File: src/rtl/hazard_scoreboard.sv
// hazard_scoreboard
//   Hazard and forwarding unit for the in-order MIPS pipeline.
//   A registered shadow of the post-decode stages (slot 1 = E, slot 2 = M,
//   slot 3 = W, ...) holds {valid, dest reg, remaining Tnew} per stage and
//   shifts every cycle. D-stage stalls come from Tuse/Tnew comparison against
//   that shadow; forwarding selects are produced for the D, E and M readers.
//
//   Optional feature macro: HAZ_MD_EN
//     defined   : multiply/divide busy counter, md_busy output, MD stall term
//     undefined : md_busy tied low, use_md_d / md_start / md_div ignored
//
//   Forward encoding on every fwd_* output: 0 = register file / pipeline
//   register, k = result currently held in slot k.
//   Parameter constraints: NSTAGE >= 3 and NSTAGE <= 2**FW - 1.

module hazard_scoreboard #(
    parameter int NSTAGE  = 3,
    parameter int TW      = 3,
    parameter int FW      = 2,
    parameter int MUL_LAT = 5,
    parameter int DIV_LAT = 10
) (
    input  logic          clk,
    input  logic          reset_n,
    input  logic          iss_we,
    input  logic [4:0]    iss_a3,
    input  logic [TW-1:0] iss_tnew,
    input  logic [4:0]    rs_d,
    input  logic [4:0]    rt_d,
    input  logic [TW-1:0] tuse_rs_d,
    input  logic [TW-1:0] tuse_rt_d,
    input  logic [4:0]    rs_e,
    input  logic [4:0]    rt_e,
    input  logic [4:0]    rt_m,
    input  logic          use_md_d,
    input  logic          md_start,
    input  logic          md_div,
    output logic          stall,
    output logic [FW-1:0] fwd_rs_d,
    output logic [FW-1:0] fwd_rt_d,
    output logic [FW-1:0] fwd_rs_e,
    output logic [FW-1:0] fwd_rt_e,
    output logic [FW-1:0] fwd_rt_m,
    output logic          md_busy
);

    // Result of searching the shadow for one source register.
    typedef struct packed {
        logic          hit;
        logic [FW-1:0] idx;
        logic [TW-1:0] tnew;
    } match_t;

    // Query start slots: a reader in stage q only looks at slots q+1 and up.
    localparam int FIRST_D = 1;
    localparam int FIRST_E = 2;
    localparam int FIRST_M = 3;

    // Shadow slots, index 1 is the youngest (E stage).
    logic [NSTAGE:1]             v_q,    v_d;
    logic [NSTAGE:1][4:0]        a3_q,   a3_d;
    logic [NSTAGE:1][TW-1:0]     tnew_q, tnew_d;

    match_t m_rs_d, m_rt_d, m_rs_e, m_rt_e, m_rt_m;
    logic   raw_stall_rs, raw_stall_rt;
    logic   md_stall;

    // Youngest producer of src among slots first..NSTAGE. The loop walks from
    // the oldest slot downwards so the last hit (lowest index) wins. A slot
    // writing $0 is never a producer, which also makes reads of $0 miss.
    function automatic match_t find_producer(
        input logic [4:0]              src,
        input int                      first,
        input logic [NSTAGE:1]         v,
        input logic [NSTAGE:1][4:0]    a3,
        input logic [NSTAGE:1][TW-1:0] tn
    );
        match_t m;
        m = '0;
        for (int k = NSTAGE; k >= 1; k--) begin
            if (k >= first && v[k] && a3[k] != 5'd0 && a3[k] == src) begin
                m.hit  = 1'b1;
                m.idx  = FW'(k);
                m.tnew = tn[k];
            end
        end
        return m;
    endfunction

    // A winning producer is forwarded only once its value exists (tnew == 0).
    // For E and M readers a pending winner is a protocol violation and
    // deliberately selects the pipeline register.
    function automatic logic [FW-1:0] fwd_select(input match_t m);
        return (m.hit && m.tnew == '0) ? m.idx : '0;
    endfunction

    // Search the shadow for every reader of the current cycle.
    always_comb begin
        m_rs_d = find_producer(rs_d, FIRST_D, v_q, a3_q, tnew_q);
        m_rt_d = find_producer(rt_d, FIRST_D, v_q, a3_q, tnew_q);
        m_rs_e = find_producer(rs_e, FIRST_E, v_q, a3_q, tnew_q);
        m_rt_e = find_producer(rt_e, FIRST_E, v_q, a3_q, tnew_q);
        m_rt_m = find_producer(rt_m, FIRST_M, v_q, a3_q, tnew_q);
    end

    // D-stage stall: a producer that needs more cycles than the reader can
    // wait. An all-ones Tuse ("not read") can never be exceeded unsigned.
    always_comb begin
        raw_stall_rs = m_rs_d.hit && (m_rs_d.tnew > tuse_rs_d);
        raw_stall_rt = m_rt_d.hit && (m_rt_d.tnew > tuse_rt_d);
        stall        = raw_stall_rs || raw_stall_rt || md_stall;
    end

    // Forwarding selects for the D, E and M readers.
    always_comb begin
        fwd_rs_d = fwd_select(m_rs_d);
        fwd_rt_d = fwd_select(m_rt_d);
        fwd_rs_e = fwd_select(m_rs_e);
        fwd_rt_e = fwd_select(m_rt_e);
        fwd_rt_m = fwd_select(m_rt_m);
    end

    // Next shadow: slot 1 takes the D instruction unless it is being held
    // (then a bubble enters E); every other slot takes its younger
    // neighbour with Tnew counted down, saturating at zero.
    always_comb begin
        v_d    = '0;
        a3_d   = '0;
        tnew_d = '0;
        if (!stall) begin
            v_d[1]    = iss_we;
            a3_d[1]   = iss_a3;
            tnew_d[1] = iss_tnew;
        end
        for (int k = 2; k <= NSTAGE; k++) begin
            v_d[k]    = v_q[k-1];
            a3_d[k]   = a3_q[k-1];
            tnew_d[k] = (tnew_q[k-1] == '0) ? '0 : tnew_q[k-1] - TW'(1);
        end
    end

    // Shadow register: shifts every cycle, stall or not; reset empties it.
    always_ff @(posedge clk) begin
        if (!reset_n) begin
            v_q    <= '0;
            a3_q   <= '0;
            tnew_q <= '0;
        end else begin
            v_q    <= v_d;
            a3_q   <= a3_d;
            tnew_q <= tnew_d;
        end
    end

`ifdef HAZ_MD_EN
    localparam int CW = $clog2(DIV_LAT + 1);

    logic [CW-1:0] md_cnt_q, md_cnt_d;

    // Busy countdown: a start (even while busy) reloads with the operation
    // latency, otherwise count down to idle.
    always_comb begin
        md_cnt_d = md_cnt_q;
        if (md_start) begin
            md_cnt_d = md_div ? CW'(DIV_LAT) : CW'(MUL_LAT);
        end else if (md_cnt_q != '0) begin
            md_cnt_d = md_cnt_q - CW'(1);
        end
    end

    // Busy counter register; reset abandons any running operation.
    always_ff @(posedge clk) begin
        if (!reset_n) begin
            md_cnt_q <= '0;
        end else begin
            md_cnt_q <= md_cnt_d;
        end
    end

    // The start cycle itself already counts as busy.
    always_comb begin
        md_busy  = md_start || (md_cnt_q != '0);
        md_stall = use_md_d && md_busy;
    end
`else
    logic unused_md_inputs;

    // No MD unit tracking: busy and the MD stall term are constant low.
    always_comb begin
        md_busy          = 1'b0;
        md_stall         = 1'b0;
        unused_md_inputs = ^{use_md_d, md_start, md_div};
    end
`endif

endmodule
File: config.mk
export PLATFORM = ihp-sg13g2
export DESIGN_NAME = hazard_scoreboard
export DESIGN_NICKNAME = d
export VERILOG_FILES = /design/src/rtl/hazard_scoreboard.sv
export SDC_FILE = /design/constraint.sdc
export NUM_CORES = 1
export LEC_CHECK = 0
export BUFFER_PORTS_ARGS = -buffer_cell sg13g2_buf_2
export CAP_MARGIN = 20
export CORE_MARGIN = 24
export CORE_UTILIZATION = 56
export DETAILED_ROUTE_END_ITERATION = 7
export PLACE_DENSITY = 0.83
export SLEW_MARGIN = 20
export SYNTH_ARGS = -nofsm -noshare
export SYNTH_HDL_FRONTEND = slang
export SYNTH_SLANG_ARGS = --single-unit
File: constraint.sdc
create_clock -name clk -period 1.7 [get_ports clk]
set_input_delay 0.17 -clock clk [delete_from_list [all_inputs] [get_ports clk]]
set_output_delay 0.17 -clock clk [all_outputs]
set_load 0.05 [all_outputs]
==> results_dict.tcl, run 1 <==
set metrics [dict create \
    drive_above_1_share 0.272 \
    p_sw_uw 253 \
    synth_warnings 1 \
    post-place-ws_ns -0.0332 \
    hold_end "a3_d[10]" \
    critical_path_class "flip-flop to primary output" \
    worst_slew_pin_slew_ns 0.197 \
    min_period_over_period 1.09 \
    critPathMaxFanout 4 \
    p_per_area_nw_per_um2 268 \
    first_pass_iters 4 \
    cts_made_buffers 5 \
    grt_pass1_vias 2068 \
    synthCells 254 \
    crit_path_end_kind "primary output" \
    clk_latency_ns 0.20 \
    final_cell_mix "buf_2 (52), buf_1 (46), xor2_1 (29)" \
    arrival_ns 1.68 \
    wirelength_um 8930 \
    hold_path_startpoint "reset_n" \
    wire_per_inst_um 23.8 \
    cts.sinks 27 \
    vias 2089 \
    ant_nets 0 \
    nNetsFinal 421 \
    grt_usage 0.0701 \
    coreArea_um2 6590 \
    synth_ff_type "dfrbpq_1" \
    n_antenna_cell 0 \
    grt_pass1_wl_um 13800 \
    grt_setup_unrepaired "true" \
    viasPerCell 5.57 \
    synth_cell_types 37 \
    skew_ns 0.00809 \
    synth-seq-cells 27 \
    status "complete, but fails checks" \
    synth_area_leader_cell "dfrbpq_1" \
    p_seq_frac 0.671 \
    syn_area_um2 3900 \
    hold_depth 2 \
    r2r_end "tnew_q[1]" \
    timing.fmax_mhz 541 \
    clk_pin_slew_worst_paths_ns 0.05 \
    cts_hold_buffers 0 \
    ys_seq_area_frac 0.340 \
    use_metal3 0.101 \
    nWellTaps 0 \
    portBuffers 52 \
    synth_top_cell_area_share 0.340 \
    fp.dieH_um 131 \
    antenna_found_initial 0 \
    gp_congestion 0.588 \
    place_hpwl_um 6830 \
    cts-root-buf "buf_4" \
    path_cells "xor2_1 > nor3_2 > nand3_1 > buf_2 > mux2_1 > o21ai_1 > buf_2 > a21o_1 > nand4_1 > buf_4" \
    drt_iter0_drc 95 \
    cts_tree "built" \
    dieArea_um2 17300 \
    avgSynthCellArea_um2 15.3 \
    rrSetupSlack_ns -0.02 \
    combPwrFrac 0.149 \
    violations "negative setup slack" \
    worstHoldPathType "input port to flip-flop" \
    reg2reg_depth 11 \
    slew_headroom 0.921 \
    cp_slowest_cell "dfrbpq_2" \
    drv_fanout 0 \
    p_int_mw 1.10 \
    clockPowerShare 0.180 \
    vdd_ir_drop_max_v 0.00412 \
    grt_max_degree 9 \
    maxCapViolCount 0 \
    grtUsagemetal4 0.00555 \
    drc_errors 0 \
    clockBufferDepth 2 \
    critical_path_required_ns 1.53 \
    synth.area.top_cells "dfrbpq_1 (34%), xor2_1 (11%), xnor2_1 (9.3%), and4_1 (6.3%), and2_1 (5.1%)" \
    start_util 0.591 \
    fin_util 0.767 \
    fin_crit_ns 1.85 \
    grt_use_metal2 0.185 \
    die-width_um 131 \
    layout_commonest_cell "buf_2" \
    syn_to_final_growth_pct 29.7 \
    fin_ws_ns -0.147 \
    swShare 0.187 \
    r2r-start "a3_d[12]" \
    io-pin-count 57 \
    p_leak_nw 129 \
    h-tree-depth 2 \
    setup_viol 8 \
    critical_path.max_stage_delay_ns 0.22 \
    overflow 0 \
    busiest_layer "Metal2" \
    crit_path_start_kind "flip-flop" \
    crit_top_cell "buf_2" \
    hold_slack_ns 0.167 \
    final_max_slew_viol_count 0 \
    rows 21 \
    hold_viol 0 \
]
[what timing repair did]
item                                    CTS  global route
hold endpoints to repair                  0             0
endpoints found under the setup margin    7            18
setup buffers                            24             9
resized for setup                        29            12
pin swaps                                27             9
[synthesized netlist by cell type, types with 4 or more instances]
cell type,n
nor3_1,12
xnor2_1,25
nor2_1,15
inv_1,14
dfrbpq_1,27
and3_1,4
buf_4,5
a21o_1,4
buf_1,9
nand2_1,6
a21oi_1,9
and4_1,17
a221oi_1,4
nand4_1,4
and2_1,22
xor2_1,29
nor4_1,4
o21ai_1,6
nand3_1,8
[per-layer routing]
layer	wire length (um)	vias up
Metal1	-	1097
Metal2	4930	927
Metal3	3620	65
Metal4	379	0
Metal5	0	-
[metrics by stage]
stage / TNS (ns) / power, mW / instances / cell area, um^2
finish: -0.674 / 1.35 / 375 / 5050
global route: -2.01 / 1.40 / 375 / 5050
CTS: -0.458 / 1.34 / 370 / 4950
detailed placement: -0.0537 / 1.09 / 340 / 4570
global placement: 0 / 1.09 / 340 / 4570
floorplan: -0.0625 / 1.03 / 280 / 4120
[worst max-delay path by stage]
stage | start | endpoint | depth (start not counted) | slack [ns]
floorplan | a3_d[10] | stall | 9 | -0.06
global placement | rs_d[2] | stall | 10 | 0.02
detailed placement | rt_d[0] | stall | 10 | -0.03
CTS | a3_d[10] | stall | 9 | -0.11
global route | a3_d[10] | stall | 11 | -0.26
finish | a3_d[13] | stall | 10 | -0.15
[power groups by stage]
stage	Sequential (mW)	Combinational, mW	Clock (mW)
2_1_floorplan	0.906	0.124	0
3_3_place_gp	0.913	0.174	0
3_5_place_dp	0.914	0.181	0
4_1_cts	0.905	0.192	0.245
5_1_grt	0.909	0.221	0.272
6_report	0.907	0.202	0.243
[sequential cells by signal, indices dropped and copies added (netlist names)]
signal,flops
a3_d,10
tnew_q,9
a3_q,5
v_q,3
[final cells by class]
| class | count | area [um^2] |
|---|---|---|
| inverter | 14 | 78.0 |
| fill | 289 | 1540 |
| clock inverter | 1 | 5.44 |
| timing repair buffer | 107 | 1000 |
| tie | 28 | 203 |
| sequential | 27 | 1340 |
| clock buffer | 5 | 72.6 |
| multi-input combinational | 193 | 2350 |
[cell families (layout without fill, tap and decap cells)]
logic type                after synthesis  count (layout)  share of synthesized area
and+or+nand+nor                       109             109                      0.291
xor gates and xnor gates               54              54                      0.201
buffers and inverters                  32             127                     0.0755
AOI/OAI and AO/OA                      28              28                     0.0796
DFF                                    27              27                      0.340
other                                   2              28                    0.00373
muxes                                   2               2                    0.00932
[critical path, delay by kind of cell, from the launching register on]
family | cells | cell delay [ns]
AO/OA/AOI/OAI | 2 | 0.22
AND/OR/NAND/NOR | 3 | 0.42
multiplexers | 1 | 0.13
XOR/XNOR | 1 | 0.12
buffers and inverters | 3 | 0.37
flip-flops | 1 | 0.22
Note: power is estimated with default switching activity, not from simulation.
==> run 2, diff against run 1 <==
--- a/config.mk
+++ b/config.mk
@@ -7,10 +7,12 @@
 export LEC_CHECK = 0
 export BUFFER_PORTS_ARGS = -buffer_cell sg13g2_buf_2
 export CAP_MARGIN = 20
+export CORE_ASPECT_RATIO = 1.4
 export CORE_MARGIN = 24
 export CORE_UTILIZATION = 56
 export DETAILED_ROUTE_END_ITERATION = 7
 export PLACE_DENSITY = 0.83
+export SKIP_CTS_REPAIR_TIMING = 1
 export SLEW_MARGIN = 20
 export SYNTH_ARGS = -nofsm -noshare
 export SYNTH_HDL_FRONTEND = slang
==> run 2 against run 1 <==
  * Final cell count shrank 4.3%
  * Largest cell class unchanged
  * Clock skew fell by 0.0047 ns
  * Via count decreased by 6.1%
  * Maximum frequency is essentially flat
  * Die area grew 0.66%
  * The flow still finishes with violations (negative setup slack)
  * Utilization fell by 2.7 points
==> results_dict.tcl, run 2 (synthesized netlist as in run 1, its figures left out) <==
set metrics [dict create \
    status "complete, but fails checks" \
    violations "negative setup slack" \
    overflow 0 \
    drt_iter0_drc 150 \
    drive_above_1_share 0.267 \
    place_hpwl_um 7200 \
    grt_usage 0.0679 \
    dieArea_um2 17400 \
    p_total_mw 1.33 \
    fin_ws_ns -0.149 \
    drt-metal2-wl_um 5100 \
    crit_path_start_kind "flip-flop" \
    metal3_length_um 3160 \
    fin_crit_ns 1.85 \
    fill_cells 313 \
    p_per_area_nw_per_um2 272 \
    portBuffers 52 \
    critPathMaxFanout 4 \
    rows 25 \
    hold_depth 3 \
    viasPerCell 5.46 \
    maxCapViolCount 0 \
    fin_util 0.740 \
    coreArea_um2 6620 \
    nWellTaps 0 \
    syn_to_final_growth_pct 25.8 \
    n_antenna_cell 0 \
    tns_ns -0.503 \
    cts.sinks 27 \
    setup_viol 7 \
    cts_tree "built" \
    ant_nets 0 \
    arrival_ns 1.68 \
    antenna_found_initial 0 \
    grt_setup_unrepaired "true" \
    nNetsFinal 405 \
    fp.dieH_um 147 \
    skew_ns 0.00341 \
    final_max_slew_viol_count 0 \
    wire_per_inst_um 24.0 \
    crit_path_end_kind "primary output" \
    hold_viol 0 \
    drc_errors 0 \
    layout_commonest_cell "buf_2" \
    reg2reg_depth 11 \
    place_area_um2 4620 \
    worstHoldPathType "input port to flip-flop" \
    cts-root-buf "buf_4" \
    critical_path_required_ns 1.53 \
    p_leak_nw 135 \
    largest_reg_flops 10 \
    vdd_ir_drop_max_v 0.0106 \
    io-pin-count 57 \
    grt_max_degree 9 \
    timing.fmax_mhz 541 \
    drv_fanout 0 \
    wirelength_um 8610 \
    slew_headroom 0.894 \
    wl_metal4_um 356 \
    critical_path_class "flip-flop to primary output" \
    post-place-ws_ns -0.0238 \
    grt_pass1_wl_um 13000 \
    start_util 0.588 \
    vias 1961 \
    clk_latency_ns 0.19 \
    die-width_um 118 \
    worst_slew_pin_slew_ns 0.265 \
    clockBufferDepth 2 \
    min_period_over_period 1.09 \
    clk_pin_slew_worst_paths_ns 0.05 \
    first_pass_iters 4 \
    h-tree-depth 2 \
    gp_congestion 0.542 \
    final_cell_mix "buf_2 (53), xor2_1 (29), buf_1 (29)" \
    cts_made_buffers 5 \
    finish.instance_area_um2 4900 \
    grt_pass1_vias 1920 \
]
run 2: cell count changes in the layout (fill, tap and decap cells not counted), sizes merged:
cell and change:
buf -16
run 2: worst paths after layout:
kind | from | end | slack [ns]
worst min register to register | v_q[1] | v_q[2] | 0.29
worst max-delay path | a3_d[10] | stall | -0.15
worst min-delay path | iss_tnew[2] | tnew_q[2] | 0.21
worst max register to register | a3_d[10] | v_q[1] | -0.01
run 2: final cells by class:
type                    count  area [um^2]  share of cell area
clock buffers               5         72.6              0.0148
repair buffers             91          876               0.179
inverters                  14         76.2              0.0156
clock inverters             1         5.44             0.00111
tie cells                  28          203              0.0415
flip-flops and latches     27         1340               0.274
multi-input cells         193         2320               0.474
run 2: layer usage:
metal	share of wire	GRT usage	vias up
Metal1	-	-	1066
Metal3	0.37	0.0886	59
Metal5	0	0	-
Metal2	0.59	0.192	836
Metal4	0.041	0.00377	0
run 2: power by group:
part	switching [mW]	internal, mW
clock	0.125	0.110
sequential	0.0191	0.887
combinational	0.0962	0.0958
run 2: stage by stage:
stage / instances / hold slack [ns]
floorplan: 280 / 0.267
global placement: 346 / 0.284
detailed placement: 346 / 0.287
CTS: 352 / 0.199
global route: 359 / 0.197
finish: 359 / 0.208
run 2: worst max-delay path, stage by stage (launching register included):
cell and delay, ns:
dfrbpq_2 0.21, nor4_2 0.17, buf_2 0.12, a21oi_2 0.06, buf_2 0.08, a221oi_1 0.26
nor3_2 0.07, o21ai_1 0.15, a21o_1 0.11, nand4_1 0.10, buf_4 0.14
==> run 3, diff against run 2 <==
--- a/config.mk
+++ b/config.mk
@@ -5,13 +5,15 @@
 export SDC_FILE = /design/constraint.sdc
 export NUM_CORES = 1
 export LEC_CHECK = 0
-export BUFFER_PORTS_ARGS = -buffer_cell sg13g2_buf_2
 export CAP_MARGIN = 20
 export CORE_ASPECT_RATIO = 1.4
 export CORE_MARGIN = 24
-export CORE_UTILIZATION = 56
+export CORE_UTILIZATION = 60
 export DETAILED_ROUTE_END_ITERATION = 7
-export PLACE_DENSITY = 0.83
+export DONT_BUFFER_PORTS = 1
+export GPL_ROUTABILITY_DRIVEN = 0
+export PLACE_DENSITY = 0.77
+export RECOVER_POWER = 25
 export SKIP_CTS_REPAIR_TIMING = 1
 export SLEW_MARGIN = 20
 export SYNTH_ARGS = -nofsm -noshare
==> run 3 against run 2 <==
  * The run still ends with negative setup slack unresolved
  * Global-route usage fell by 0.17 points
  * Power fell by 3.5%
  * Sequential share of layout area rose by 2.5 points
  * Critical endpoint unchanged
==> results_dict.tcl, run 3 (synthesized netlist as in run 1, its figures left out) <==
set metrics [dict create \
    hold_slack_ns 0.0523 \
    n_antenna_cell 0 \
    grt_pass1_wl_um 12000 \
    metal3_length_um 3320 \
    syn_to_final_growth_pct 14.6 \
    coreArea_um2 6140 \
    fill_cells 322 \
    grt_usage 0.0662 \
    rrSetupSlack_ns -0.05 \
    rows 24 \
    dieArea_um2 16600 \
    slew_headroom 0.898 \
    critical_path_required_ns 1.53 \
    grt_setup_unrepaired "true" \
    grt_max_degree 22 \
    final_cell_mix "buf_1 (33), xor2_1 (29), tiehi (27)" \
    start_util 0.634 \
    wire_per_inst_um 25.3 \
    multi_input_area_um2 2310 \
    hold_viol 0 \
    stdcell_count 314 \
    placedCellCount 296 \
    timing.fmax_mhz 521 \
    grt_pass1_vias 1771 \
    layout_commonest_cell "buf_1" \
    fin_util 0.727 \
    violations "negative setup slack" \
    drv_fanout 0 \
    nWellTaps 0 \
    h-tree-depth 2 \
    place_hpwl_um 6440 \
    status "complete, but fails checks" \
    die-width_um 116 \
    portBuffers 0 \
    path_cells "or2_1 > a221oi_1 > and4_1 > a21oi_1 > a22oi_1 > nor2_1 > or4_1 > nand4_1 > buf_4" \
    overflow 0 \
    p_total_mw 1.29 \
    wirelength_um 7940 \
    clk_pin_slew_worst_paths_ns 0.05 \
    cp_slowest_cell "and4_1" \
    register_area_um2 1330 \
    skew_ns 0.0114 \
    clockBufferDepth 2 \
    post-place-ws_ns -0.0328 \
    antenna_found_initial 0 \
    crit_path_start_kind "flip-flop" \
    worstHoldPathType "input port to flip-flop" \
    arrival_ns 1.75 \
    tns_ns -1.05 \
    vias 1820 \
    viasPerCell 5.80 \
    setup_viol 12 \
    largest_reg_flops 10 \
    worst_slew_pin_slew_ns 0.255 \
    drive_above_1_share 0.134 \
    fin_crit_ns 1.92 \
    cts_tree "built" \
    drt_iter0_drc 123 \
    min_period_over_period 1.13 \
    cts-root-buf "buf_4" \
    drc_errors 0 \
    place_area_um2 4250 \
    fp.dieH_um 143 \
    first_pass_iters 4 \
    io-pin-count 57 \
    critPathMaxFanout 5 \
    critical_path_class "flip-flop to primary output" \
    p_per_area_nw_per_um2 288 \
    fin_ws_ns -0.218 \
    p_leak_nw 123 \
    finish.instance_area_um2 4460 \
    vdd_ir_drop_max_v 0.00233 \
    maxCapViolCount 0 \
    wl_metal4_um 209 \
    crit_path_end_kind "primary output" \
    final_max_slew_viol_count 0 \
    cts.sinks 27 \
    drt-metal2-wl_um 4410 \
    clk_latency_ns 0.20 \
    nNetsFinal 360 \
    critical_path.max_stage_delay_ns 0.26 \
    ant_nets 0 \
    cts_made_buffers 5 \
]
[run 3: final timing paths]
| kind | from | to | cells past startpoint |
|---|---|---|---|
| worst max-delay path | a3_d[12] | stall | 9 |
| worst min-delay path | reset_n | a3_d[12] | 1 |
| worst max register to register | a3_d[12] | a3_d[9] | 12 |
| worst min register to register | v_q[1] | v_q[2] | 1 |
[run 3: where the power goes]
part | internal, mW | switching [mW]
Clock | 0.111 | 0.132
Combinational | 0.0709 | 0.0674
Sequential | 0.886 | 0.0205
Total | 1.07 | 0.220
[run 3: routing by layer]
| metal | track usage | part of all wire | vias up |
|---|---|---|---|
| Metal1 | - | - | 977 |
| Metal2 | 0.182 | 0.56 | 804 |
| Metal3 | 0.0941 | 0.42 | 39 |
| Metal4 | 0.00175 | 0.026 | 0 |
| Metal5 | 0 | 0 | - |
[run 3: area by class of cell]
type | count | area share
multi-input cells | 193 | 0.517
flip-flops and latches | 27 | 0.299
repair buffers | 46 | 0.104
tie cells | 28 | 0.0455
inverters | 14 | 0.0171
clock buffers | 5 | 0.0163
clock inverters | 1 | 0.00122
[run 3: worst max-delay path: cells and delay by family (launching register included)]
family | cells | cell delay (ns)
buffers and inverters | 1 | 0.13
AND/OR/NAND/NOR | 5 | 0.74
flip-flops | 1 | 0.22
AO/OA/AOI/OAI | 3 | 0.47
